File: config.mk
export PLATFORM = ihp-sg13g2
export DESIGN_NAME = framebuffer_port_arbiter
export DESIGN_NICKNAME = d
export VERILOG_FILES = /design/src/rtl/framebuffer_port_arbiter.sv
export SDC_FILE = /design/constraint.sdc
export NUM_CORES = 1
export LEC_CHECK = 0
export BUFFER_PORTS_ARGS = -buffer_cell sg13g2_buf_4
export CORE_MARGIN = 20
export CORE_UTILIZATION = 60
export CTS_CLUSTER_DIAMETER = 100
export DETAILED_ROUTE_END_ITERATION = 12
export PLACE_DENSITY_LB_ADDON = 0.05
export SETUP_SLACK_MARGIN = 0.02
export SLEW_MARGIN = 20
export SYNTH_ARGS = -nofsm -noshare
export SYNTH_HDL_FRONTEND = slang
export SYNTH_SLANG_ARGS = --single-unit
File: constraint.sdc
create_clock -name clk_in -period 2.4 [get_ports clk_in]
set_input_delay 0 -clock clk_in [delete_from_list [all_inputs] [get_ports clk_in]]
set_output_delay 0 -clock clk_in [all_outputs]
set_load 0.005 [all_outputs]
File: src/rtl/framebuffer_port_arbiter.sv
// framebuffer_port_arbiter
// Shares one single-port 16-bit framebuffer RAM between a byte-wide writer
// and a 16-bit pixel reader. Reads win arbitration. Writes wait in a small
// FIFO and drain in cycles with no read. A starvation counter forces a
// write slot when writes have been pending for too long.
module framebuffer_port_arbiter #(
  parameter int ADDR_WIDTH      = 12,
  parameter int FIFO_DEPTH_LOG2 = 2,
  parameter int STARVE_LIMIT    = 4,
  parameter int STARVE_WIDTH    = 3
) (
  input  logic                       clk_in,
  input  logic                       reset,
  input  logic                       wr_req,
  input  logic [ADDR_WIDTH-1:0]      wr_addr,
  input  logic [7:0]                 wr_data,
  output logic                       wr_ready,
  input  logic                       rd_req,
  input  logic [ADDR_WIDTH-2:0]      rd_addr,
  output logic                       rd_grant,
  output logic                       rd_valid,
  output logic [15:0]                rd_data,
  output logic [ADDR_WIDTH-2:0]      mem_addr,
  output logic [15:0]                mem_wdata,
  output logic [1:0]                 mem_be,
  output logic                       mem_we,
  output logic                       mem_ce,
  input  logic [15:0]                mem_rdata,
  output logic [FIFO_DEPTH_LOG2:0]   fifo_level,
  output logic                       overflow,
  output logic [7:0]                 writes_committed
);

  localparam int                       DEPTH      = 2 ** FIFO_DEPTH_LOG2;
  localparam logic [FIFO_DEPTH_LOG2:0] LEVEL_FULL = (FIFO_DEPTH_LOG2 + 1)'(DEPTH);
  localparam logic [STARVE_WIDTH-1:0]  STARVE_MAX = STARVE_WIDTH'(STARVE_LIMIT);

  // Per-cycle owner of the RAM port.
  typedef enum logic [1:0] {
    ARB_IDLE,
    ARB_READ,
    ARB_WRITE,
    ARB_FORCE_WR
  } arb_e;

  // Write FIFO storage and bookkeeping.
  logic [ADDR_WIDTH-1:0]      r_fifo_addr [DEPTH];
  logic [7:0]                 r_fifo_data [DEPTH];
  logic [FIFO_DEPTH_LOG2-1:0] r_wr_ptr;
  logic [FIFO_DEPTH_LOG2-1:0] r_rd_ptr;
  logic [FIFO_DEPTH_LOG2:0]   r_level;
  logic                       r_wr_ready;
  logic                       r_overflow;
  logic [7:0]                 r_commit_cnt;
  logic [STARVE_WIDTH-1:0]    r_starve_cnt;

  // Read return pipeline: grant -> RAM data -> registered output.
  logic                       r_rd_pend;
  logic                       r_rd_valid;
  logic [15:0]                r_rd_data;

  arb_e                       w_arb;
  logic                       w_empty;
  logic                       w_push;
  logic                       w_pop;
  logic [FIFO_DEPTH_LOG2:0]   w_level_next;
  logic [ADDR_WIDTH-1:0]      w_head_addr;
  logic [7:0]                 w_head_data;

  assign w_empty     = (r_level == '0);
  assign w_push      = wr_req && r_wr_ready;
  assign w_head_addr = r_fifo_addr[r_rd_ptr];
  assign w_head_data = r_fifo_data[r_rd_ptr];

  // Arbitration: starvation override, then reads, then queued writes.
  // An asserted reset holds the port idle so nothing reaches the RAM.
  always_comb begin
    w_arb = ARB_IDLE;
    if (reset) begin
      w_arb = ARB_IDLE;
    end else if ((r_starve_cnt == STARVE_MAX) && !w_empty) begin
      w_arb = ARB_FORCE_WR;
    end else if (rd_req) begin
      w_arb = ARB_READ;
    end else if (!w_empty) begin
      w_arb = ARB_WRITE;
    end
  end

  assign w_pop = (w_arb == ARB_WRITE) || (w_arb == ARB_FORCE_WR);

  // Drive the RAM port from the decision and the registered FIFO head.
  // NOTE: every output gets a default first so no path leaves one unassigned
  // (which would infer a latch).
  always_comb begin
    rd_grant  = 1'b0;
    mem_ce    = 1'b0;
    mem_we    = 1'b0;
    mem_be    = 2'b00;
    mem_addr  = '0;
    mem_wdata = '0;
    case (w_arb)
      ARB_READ: begin
        rd_grant = 1'b1;
        mem_ce   = 1'b1;
        mem_addr = rd_addr;
      end
      ARB_WRITE, ARB_FORCE_WR: begin
        mem_ce   = 1'b1;
        mem_we   = 1'b1;
        mem_addr = w_head_addr[ADDR_WIDTH-1:1];
        if (w_head_addr[0]) begin
          mem_be    = 2'b01;
          mem_wdata = {8'h00, w_head_data};
        end else begin
          mem_be    = 2'b10;
          mem_wdata = {w_head_data, 8'h00};
        end
      end
      default: ;
    endcase
  end

  // Next FIFO occupancy; a simultaneous push and pop leave it unchanged.
  always_comb begin
    w_level_next = r_level;
    if (w_push && !w_pop) begin
      w_level_next = r_level + (FIFO_DEPTH_LOG2 + 1)'(1);
    end else if (!w_push && w_pop) begin
      w_level_next = r_level - (FIFO_DEPTH_LOG2 + 1)'(1);
    end
  end

  // FIFO payload store.
  // NOTE: the storage array has no reset; the pointers and level decide
  // which entries are meaningful, so clearing the data would only cost logic.
  always_ff @(posedge clk_in) begin
    if (w_push) begin
      r_fifo_addr[r_wr_ptr] <= wr_addr;
      r_fifo_data[r_wr_ptr] <= wr_data;
    end
  end

  // FIFO pointers, level, ready flag and sticky overflow.
  // NOTE: all clocked state uses non-blocking assignments so every register
  // samples the pre-edge values regardless of statement order.
  always_ff @(posedge clk_in or posedge reset) begin
    if (reset) begin
      r_wr_ptr   <= '0;
      r_rd_ptr   <= '0;
      r_level    <= '0;
      r_wr_ready <= 1'b1;
      r_overflow <= 1'b0;
    end else begin
      if (w_push) r_wr_ptr <= r_wr_ptr + FIFO_DEPTH_LOG2'(1);
      if (w_pop)  r_rd_ptr <= r_rd_ptr + FIFO_DEPTH_LOG2'(1);
      r_level    <= w_level_next;
      r_wr_ready <= (w_level_next != LEVEL_FULL);
      if (wr_req && !r_wr_ready) r_overflow <= 1'b1;
    end
  end

  // Starvation counter and committed-write counter.
  always_ff @(posedge clk_in or posedge reset) begin
    if (reset) begin
      r_starve_cnt <= '0;
      r_commit_cnt <= '0;
    end else begin
      if (w_pop || w_empty) begin
        r_starve_cnt <= '0;
      end else if (r_starve_cnt != STARVE_MAX) begin
        r_starve_cnt <= r_starve_cnt + STARVE_WIDTH'(1);
      end
      if (w_pop) r_commit_cnt <= r_commit_cnt + 8'd1;
    end
  end

  // Read return: capture RAM data the cycle after a grant, strobe valid.
  always_ff @(posedge clk_in or posedge reset) begin
    if (reset) begin
      r_rd_pend  <= 1'b0;
      r_rd_valid <= 1'b0;
      r_rd_data  <= '0;
    end else begin
      r_rd_pend  <= rd_grant;
      r_rd_valid <= r_rd_pend;
      if (r_rd_pend) r_rd_data <= mem_rdata;
    end
  end

  assign wr_ready         = r_wr_ready;
  assign fifo_level       = r_level;
  assign overflow         = r_overflow;
  assign writes_committed = r_commit_cnt;
  assign rd_valid         = r_rd_valid;
  assign rd_data          = r_rd_data;

endmodule

==> flow_metrics.env, run 1 <==
export IMPL_status="finished with violations"
export IMPL_violations="max-fanout violations"
export IMPL_avgRoutedWirePerCell_um=28.9
export IMPL_cp_required_ns=2.40
export IMPL_drc=0
export IMPL_mostFrequentLayoutCells="buf_4, dfrbpq_1, mux2_1, tiehi, dlygate4sd3_1"
export IMPL_holdWs_ns=0.148
export IMPL_rsz0062_at_grt="no"
export IMPL_clk_pin_slew_ns=0.04
export IMPL_worst_slew_pin_slew_ns=0.553
export IMPL_synth_top_area_frac=0.586
export IMPL_startpoint_type="register"
export IMPL_dpl_cell_count=572
export IMPL_antenna_found_initial=0
export IMPL_synth_simple_area_share=0.0691
export IMPL_synth_cells=375
export IMPL_multi_input_area_um2=3630
export IMPL_critical_path_class="reg2out"
export IMPL_pin_count=113
export IMPL_place_gp_congestion=0.529
export IMPL_period_needed_ns=1.81
export IMPL_fmax_ghz=0.553
export IMPL_drv_cap=0
export IMPL_clock_latency_ns=0.43
export IMPL_vias_per_cell=5.64
export IMPL_cts_sinks=118
export IMPL_hpwl_um=13600
export IMPL_grt_first_pass_wirelength_um=29900
export IMPL_cts_max_level=5
export IMPL_grt_max_degree=17
export IMPL_cp_arrival_ns=1.81
export IMPL_die_area_um2=28300
export IMPL_synth_mux_area_frac=0.254
export IMPL_period_share=0.753
export IMPL_taps=0
export IMPL_drtAntennaViolNets=0
export IMPL_critPathCaptureType="primary output"
export IMPL_grtUsageTotal=0.0943
export IMPL_dpl_worst_slack_ns=0.855
export IMPL_first_iter_violations=127
export IMPL_ys_seq_elements=118
export IMPL_n_fill_cell=513
export IMPL_seq_area_um2=5780
export IMPL_ctsLongestPathBuffers=3
export IMPL_min_from="wr_req"
export IMPL_diodes=0
export IMPL_avgSynthCellArea_um2=26.3
export IMPL_hp_class="in2reg"
export IMPL_drt_wl_total_um=19300
export IMPL_cts_root_buffer="buf_4"
export IMPL_hold_viol_final=0
export IMPL_die_w_um=168
export IMPL_die_h_um=168
export IMPL_ys_seq_area_frac=0.586
export IMPL_via_count=3780
export IMPL_utilization=0.843
export IMPL_first_pass_iters=5
export IMPL_cts_resized=0
export IMPL_num_rows=33
export IMPL_synth_compound_area_frac=0.0217
export IMPL_vdd_ir_drop_worst_v=0.00747
export IMPL_hold_depth=3
export IMPL_p_per_area_nw_per_um2=595
export IMPL_reg2regPathDepth=6
export IMPL_core_um2=15900
export IMPL_fin_cells=670
export IMPL_startpoint="r_starve_cnt[2]$_DFFE_PP0P_"
export IMPL_cellLeakagePower_uw=0.283
export IMPL_ys_dominant_reg_cell="dfrbpq_1"
export IMPL_fin_nets=713
export IMPL_worst_slack_ns=0.593
export IMPL_cts_tree="built"
export IMPL_synth_top_area_cell="dfrbpq_1"
export IMPL_grt_pass1_vias=4119
export IMPL_layout_commonest_cell="buf_4"
export IMPL_grt_ovfl_total=0
export IMPL_synth_comb_area_leader="multiplexers"
export IMPL_synthesis_area_um2=9870
export IMPL_yosys_warnings=1
export IMPL_synth_xor_area_share=0.0235
export IMPL_area_growth_pct=36.0
export IMPL_ys_top_cells_by_area="dfrbpq_1, mux2_1, mux4_1, buf_8, and2_1"
export IMPL_fanout_violations=1
export IMPL_drv_slew=0
export IMPL_drive_gt1_frac=0.257
export IMPL_timing_setup_tns_ns=0
export IMPL_cts_buffers=49
export IMPL_slew_headroom=0.780
export IMPL_initial_utilization=0.620
export IMPL_r2r_start="wr_ready$_DFF_PP1_"
export IMPL_skew_ns=0.0103
export IMPL_finalSetupViolCount=0
export IMPL_portBuffers=112
export IMPL_ys_types=32
export IMPL_crit_fanout=8
stage by stage:
step,power (uW),instance area [um2]
global placement,6270,11900
finish,7980,13400
CTS,7970,13400
floorplan,5710,10400
global route,8320,13400
detailed placement,6330,11900
flip-flops by register name, summed over array words and instances, names as in the netlist:
signal / count
rd_valid: 1
r_wr_ptr: 2
rd_data: 16
r_fifo_data: 32
r_rd_pend: 1
r_fifo_addr: 48
fifo_level: 3
writes_committed: 8
r_starve_cnt: 3
overflow: 1
wr_ready: 1
r_rd_ptr: 2
cell type report:
cell class / count / area share
clock inverters: 10 / 0.00406
multi-input cells: 226 / 0.271
inverters: 5 / 0.00216
tie cells: 80 / 0.0433
clock buffers: 49 / 0.0638
repair buffers: 182 / 0.185
flip-flops and latches: 118 / 0.431
routing by layer:
| metal | up-vias | track usage | wire (um) |
|---|---|---|---|
| Metal1 | 1964 | - | - |
| Metal2 | 1760 | 0.256 | 11000 |
| Metal3 | 56 | 0.136 | 8000 |
| Metal4 | 0 | 0 | 329 |
| Metal5 | - | 0 | 0 |
cell usage after synthesis, types with 2 or more instances:
| master | number |
|---|---|
| buf_1 | 7 |
| mux4_1 | 20 |
| nor2b_1 | 2 |
| xnor2_1 | 9 |
| a22oi_1 | 13 |
| buf_2 | 7 |
| mux2_1 | 96 |
| nand3_1 | 5 |
| o21ai_1 | 3 |
| buf_16 | 2 |
| inv_1 | 4 |
| a21oi_1 | 2 |
| nand2b_1 | 2 |
| and3_1 | 2 |
| nor3_1 | 6 |
| nor2_1 | 19 |
| nor2_2 | 3 |
| dfrbpq_1 | 118 |
| nor3_2 | 4 |
| buf_8 | 9 |
| nand2_1 | 8 |
| xor2_1 | 7 |
| and2_1 | 18 |
timing repair:
| action | in CTS | in global routing |
|---|---|---|
| hold buffers | 39 | 0 |
| hold endpoints to repair | 105 | 0 |
| setup buffers | 0 | 0 |
worst max-delay path, stage by stage (launching register included):
cell and delay [ns]:
dfrbpq_1 0.21, nor2b_1 0.12, a22oi_1 0.21, nor2_2 0.24, and2_1 0.16, buf_1 0.19
and2_1 0.15, buf_4 0.10
final timing paths:
check | to | slack (ns)
min in group asynchronous | r_starve_cnt[0]$_DFFE_PP0P_ | 0.22
hold / removal | overflow$_DFFE_PP0P_ | 0.15
setup / recovery | mem_wdata[1] | 0.59
max in group asynchronous | rd_data[5]$_DFFE_PP0P_ | 1.63
hold reg to reg | overflow$_DFFE_PP0P_ | 0.29
setup reg to reg | r_fifo_addr[3][2]$_DFFE_PP_ | 0.88
power breakdown:
part / internal [uW] / switching, uW
combinational: 1370 / 778
sequential: 3850 / 368
clock: 1000 / 609
cells by family (layout without fill, tap and decap cells):
family,after synthesis,in the layout
mux,116,116
xor+xnor,16,16
flops,118,118
compound gates,20,20
simple gates,74,74
other cells,1,80
buf+inv,30,246
(Power assumes the default switching activity.)
==> run 2: changes to the inputs <==
- CORE_UTILIZATION: 60 -> 55
- clock period: 2.4 -> 1.85 ns (I/O delays scaled with it)
==> flow_metrics.env, run 2 (synthesis gave the netlist of run 1 again) <==
export IMPL_cellLeakagePower_uw=0.351
export IMPL_portBuffers=112
export IMPL_grt_max_degree=17
export IMPL_min_from="rd_req"
export IMPL_drv_cap=0
export IMPL_r2r_start="wr_ready$_DFF_PP1_"
export IMPL_min_to="r_starve_cnt[1]$_DFFE_PP0P_"
export IMPL_worst_slack_ns=0.215
export IMPL_violations="max-fanout violations"
export IMPL_reg2reg_slack_ns=0.41
export IMPL_num_rows=34
export IMPL_r2r_end="r_fifo_data[0][2]$_DFFE_PP_"
export IMPL_cts_max_level=5
export IMPL_p_per_area_nw_per_um2=768
export IMPL_cts_root_buffer="buf_4"
export IMPL_worstPathCellList="buf_2 -> mux4_1 -> nor3_2 -> buf_1 -> and2_1 -> buf_4"
export IMPL_grt_ovfl_total=0
export IMPL_diodes=0
export IMPL_grtUsageTotal=0.0873
export IMPL_drc=0
export IMPL_period_needed_ns=1.64
export IMPL_via_count=3753
export IMPL_cts_sinks=118
export IMPL_wl_metal4_um=215
export IMPL_dpl_worst_slack_ns=0.409
export IMPL_fin_nets=723
export IMPL_cts_buffers=49
export IMPL_initial_utilization=0.575
export IMPL_crit_fanout=8
export IMPL_hold_viol_final=0
export IMPL_startpoint_type="register"
export IMPL_mostFrequentLayoutCells="buf_4, dfrbpq_1, mux2_1, tiehi, dlygate4sd3_1"
export IMPL_pin_count=113
export IMPL_fanout_violations=1
export IMPL_clk_pin_slew_ns=0.04
export IMPL_reg2regPathDepth=5
export IMPL_crit_path_top_delay_cell="dfrbpq_1"
export IMPL_drtAntennaViolNets=0
export IMPL_largest_reg_flops=48
export IMPL_drt_wl_total_um=19300
export IMPL_wl_metal2_um=10800
export IMPL_slowest_delay_ns=0.25
export IMPL_dr_wl_metal3_um=8310
export IMPL_first_iter_violations=138
export IMPL_die_w_um=174
export IMPL_cp_required_ns=1.85
export IMPL_timing_setup_tns_ns=0
export IMPL_grt_pass1_vias=4176
export IMPL_die_h_um=174
export IMPL_core_um2=17100
export IMPL_hold_depth=5
export IMPL_layout_commonest_cell="buf_4"
export IMPL_vias_per_cell=5.52
export IMPL_taps=0
export IMPL_p_total_uw=10400
export IMPL_critical_path_class="reg2out"
export IMPL_antenna_found_initial=0
export IMPL_utilization=0.789
export IMPL_place_gp_congestion=0.552
export IMPL_avgRoutedWirePerCell_um=28.4
export IMPL_period_share=0.884
export IMPL_drv_slew=0
export IMPL_skew_ns=0.0106
export IMPL_rsz0062_at_grt="no"
export IMPL_regMostFlops="r_fifo_addr"
export IMPL_drive_gt1_frac=0.265
export IMPL_hp_class="in2reg"
export IMPL_holdWs_ns=0.120
export IMPL_area_growth_pct=37.1
export IMPL_slew_headroom=0.790
export IMPL_hpwl_um=13800
export IMPL_ctsLongestPathBuffers=3
export IMPL_cts_tree="built"
export IMPL_cp_arrival_ns=1.64
export IMPL_first_pass_iters=4
export IMPL_clock_latency_ns=0.42
export IMPL_grt_first_pass_wirelength_um=30000
export IMPL_worst_slew_pin_slew_ns=0.527
export IMPL_status="finished with violations"
export IMPL_fmax_ghz=0.612
export IMPL_finalSetupViolCount=0
export IMPL_critPathCaptureType="primary output"
export IMPL_die_area_um2=30300
export IMPL_vdd_ir_drop_worst_v=0.00585
## run 2: cell types whose count changed in the layout (fill, tap and decap cells not counted), sizes merged
cell and change:
buf +10
## run 2: critical path: cells and delay by family (launching register included)
family | cells | cell delay (ns)
buf+inv | 3 | 0.51
flops | 1 | 0.25
mux | 1 | 0.19
simple gates | 2 | 0.26
## run 2: worst max-delay path by stage
stage                                            from  depth (start not counted)                     endpoint  slack [ns]
after global routing          r_rd_ptr[1]$_DFFE_PP0P_                          6                mem_wdata[14]        0.03
after floorplan                                 reset                          7      fifo_level[2]$_DFF_PP0_        0.64
after detailed placement           wr_ready$_DFF_PP1_                          5  r_fifo_data[0][2]$_DFFE_PP_        0.41
after global placement             wr_ready$_DFF_PP1_                          5  r_fifo_data[0][6]$_DFFE_PP_        0.41
final                         r_rd_ptr[1]$_DFFE_PP0P_                          6                mem_wdata[14]        0.21
after CTS                 r_starve_cnt[1]$_DFFE_PP0P_                          7                  mem_addr[5]        0.03
## run 2: stage by stage
step / cell area [um2] / instances
after floorplan: 10400 / 454
after CTS: 13500 / 674
final: 13500 / 680
after global placement: 11900 / 576
after global routing: 13500 / 680
after detailed placement: 11900 / 576
## run 2: area by class of cell
cell class | count | area, um2
Timing Repair Buffer | 192 | 2590
Fill cell | 635 | 3620
Multi-Input combinational cell | 226 | 3640
Inverter | 5 | 29.0
Sequential cell | 118 | 5780
Clock inverter | 10 | 54.4
Tie cell | 80 | 581
Clock buffer | 49 | 856
## run 2: repair_timing
item,CTS,global route
setup endpoints to repair,0,25
hold buffers,39,0
hold endpoints to repair,105,0
resized for setup,0,2
setup buffers,0,6
## run 2: per-layer routing
metal	share of wire	global-route usage	up-vias
Metal1	-	-	1988
Metal2	0.56	0.224	1728
Metal3	0.43	0.135	37
Metal4	0.011	0	0
Metal5	0	0	-
## run 2: power breakdown
part	total, uW	switching [uW]	internal (uW)
Sequential	5470	475	5000
Combinational	2830	1010	1820
Clock	2080	785	1300
Total	10400	2270	8120
==> run 3: changes to the inputs <==
- ABC_AREA: unset -> 1
- CAP_MARGIN: unset -> 20
- CORE_UTILIZATION: 55 -> 56
- TNS_END_PERCENT: unset -> 20
==> flow_metrics.env, run 3 <==
export IMPL_drv_cap=0
export IMPL_startpoint_type="register"
export IMPL_p_total_uw=10200
export IMPL_clk_pin_slew_ns=0.04
export IMPL_portBuffers=112
export IMPL_drtAntennaViolNets=0
export IMPL_ys_seq_area_frac=0.573
export IMPL_grt_max_degree=17
export IMPL_die_w_um=174
export IMPL_clock_latency_ns=0.42
export IMPL_grt_pass1_vias=5208
export IMPL_cts_sinks=118
export IMPL_drt_wl_total_um=21100
export IMPL_layout_commonest_cell="buf_4"
export IMPL_diodes=0
export IMPL_grtUsageTotal=0.0954
export IMPL_dpl_cell_count=830
export IMPL_cellLeakagePower_uw=0.325
export IMPL_antenna_found_initial=0
export IMPL_slowest_delay_ns=0.20
export IMPL_place_gp_congestion=0.531
export IMPL_fanout_violations=1
export IMPL_critPathCaptureType="primary output"
export IMPL_r2r_end="r_fifo_addr[1][8]$_DFFE_PP_"
export IMPL_worstPathCellList="nor2_2 -> nand2_2 -> nand2_2 -> nand3_1 -> inv_2 -> buf_2 -> o21ai_1 -> o21ai_1 -> buf_4"
export IMPL_cts_tree="built"
export IMPL_avgRoutedWirePerCell_um=22.8
export IMPL_cp_endpoint="mem_addr[8]"
export IMPL_taps=0
export IMPL_fin_nets=971
export IMPL_finalSetupViolCount=0
export IMPL_timing_setup_tns_ns=0
export IMPL_vias_per_cell=5.38
export IMPL_num_rows=34
export IMPL_ys_top_cells_by_area="dfrbpq_1, o21ai_1, nand2_1, inv_1, a21oi_1"
export IMPL_critical_path_class="reg2out"
export IMPL_regMostFlops="r_fifo_addr"
export IMPL_drv_slew=0
export IMPL_synth_top_cells_by_count="o21ai_1, dfrbpq_1, nand2_1, inv_1, a21oi_1"
export IMPL_ctsLongestPathBuffers=3
export IMPL_area_growth_pct=37.1
export IMPL_die_area_um2=30400
export IMPL_reg2regPathDepth=7
export IMPL_postPlaceCellArea_um2=12300
export IMPL_ys_seq_elements=118
export IMPL_mostFrequentLayoutCells="buf_4, o21ai_1, dfrbpq_1, nand2_1, inv_1"
export IMPL_largest_reg_flops=48
export IMPL_grt_ovfl_total=0
export IMPL_worst_slew_pin_slew_ns=0.429
export IMPL_vdd_ir_drop_worst_v=0.0121
export IMPL_startpoint="r_starve_cnt[0]$_DFFE_PP0P_"
export IMPL_cts_setup_buffers=0
export IMPL_hold_viol_final=0
export IMPL_crit_fanout=8
export IMPL_initial_utilization=0.587
export IMPL_slew_headroom=0.829
export IMPL_period_needed_ns=1.66
export IMPL_hpwl_um=15400
export IMPL_drc=0
export IMPL_fmax_ghz=0.602
export IMPL_cts_max_level=5
export IMPL_core_um2=17200
export IMPL_fin_cells=928
export IMPL_cts_buffers=49
export IMPL_cp_arrival_ns=1.66
export IMPL_reg2reg_slack_ns=0.46
export IMPL_pin_count=113
export IMPL_status="finished with violations"
export IMPL_finish_instance_area_um2=13800
export IMPL_r2r_start="wr_ready$_DFF_PP1_"
export IMPL_n_fill_cell=668
export IMPL_grt_first_pass_wirelength_um=34100
export IMPL_via_count=4995
export IMPL_synthesis_area_um2=10100
export IMPL_cts_root_buffer="buf_4"
export IMPL_ys_dominant_reg_cell="dfrbpq_1"
export IMPL_synth_top_area_cell="dfrbpq_1"
export IMPL_drive_gt1_frac=0.197
export IMPL_avgSynthCellArea_um2=16.3
export IMPL_violations="max-fanout violations"
export IMPL_first_iter_violations=233
export IMPL_die_h_um=174
export IMPL_p_per_area_nw_per_um2=736
export IMPL_crit_path_top_delay_cell="dfrbpq_1"
export IMPL_yosys_warnings=1
export IMPL_yosysMostFrequentCell="o21ai_1"
export IMPL_ys_types=25
export IMPL_synth_cells=621
export IMPL_period_share=0.898
export IMPL_utilization=0.804
export IMPL_hp_class="in2reg"
export IMPL_synth_top_area_frac=0.573
export IMPL_cp_required_ns=1.85
export IMPL_skew_ns=0.00877
export IMPL_first_pass_iters=4
export IMPL_rsz0062_at_grt="no"
==> run 3: changes by cell type in the layout (fill, tap and decap cells not counted), sizes merged, moves of 2 or more <==
| cell | previous run | this run |
|---|---|---|
| a21oi | 2 | 43 |
| a22oi | 13 | 0 |
| and2 | 18 | 0 |
| and3 | 2 | 0 |
| buf | 202 | 216 |
| inv | 15 | 101 |
| mux2 | 96 | 16 |
| mux4 | 20 | 0 |
| nand2 | 8 | 113 |
| nor2 | 22 | 33 |
| nor3 | 10 | 4 |
| o21ai | 3 | 141 |
| xor2 | 7 | 3 |
==> run 3: repair_timing <==
action	in CTS	in global routing
resized for setup	0	3
hold endpoints to repair	104	0
endpoints found under the setup margin	0	10
hold buffers	39	0
==> run 3: through the flow <==
stage / setup WS, ns / hold slack, ns
after floorplan: 0.819 / 0.0857
after global placement: 0.570 / 0.192
after detailed placement: 0.502 / 0.194
after CTS: 0.105 / 0.135
after global routing: 0.0568 / 0.138
final: 0.189 / 0.156
==> run 3: where the power goes <==
group / switching [uW] / internal (uW)
Clock: 780 / 1300
Sequential: 420 / 4940
Combinational: 1550 / 1200
==> run 3: critical path: cells and delay by family, from the launching register on <==
kind | cells | cell delay, ns
AOI/OAI and AO/OA | 2 | 0.15
buffers and inverters | 3 | 0.50
DFF | 1 | 0.20
and+or+nand+nor | 4 | 0.40
==> run 3: final cells by class <==
type,count,area (um2),area share
Timing Repair Buffer,206,2670,0.193
Inverter,91,504,0.0364
Clock inverter,10,54.4,0.00393
Sequential cell,118,5780,0.418
Multi-Input combinational cell,374,3400,0.245
Tie cell,80,581,0.0420
Clock buffer,49,856,0.0619
==> run 3: logic make-up (layout without fill, tap and decap cells) <==
group / Yosys count / after routing / share of synthesized area
AOI/OAI and AO/OA: 185 / 185 / 0.167
xor gates and xnor gates: 11 / 11 / 0.0158
and+or+nand+nor: 162 / 162 / 0.125
muxes: 16 / 16 / 0.0288
DFF: 118 / 118 / 0.573
other: 1 / 80 / 0.000719
buffers and inverters: 128 / 356 / 0.0906
==> run 3: routing by layer <==
metal | part of all wire | vias up | routed length [um] | GRT usage
Metal3 | 0.43 | 89 | 9030 | 0.143
Metal4 | 0.017 | 0 | 361 | 0.000148
Metal2 | 0.56 | 2293 | 11800 | 0.251
Metal5 | 0 | - | 0 | 0
Metal1 | - | 2613 | - | -
==> run 3: worst min path at each step <==
stage | from | to | slack (ns) | cells past startpoint
final | mem_rdata[11] | rd_data[11]$_DFFE_PP0P_ | 0.16 | 3
after global routing | mem_rdata[14] | rd_data[14]$_DFFE_PP0P_ | 0.14 | 3
after global placement | wr_req | overflow$_DFFE_PP0P_ | 0.19 | 2
after detailed placement | wr_req | overflow$_DFFE_PP0P_ | 0.19 | 2
after CTS | wr_req | overflow$_DFFE_PP0P_ | 0.13 | 3
after floorplan | rd_addr[0] | mem_addr[0] | 0.09 | 2
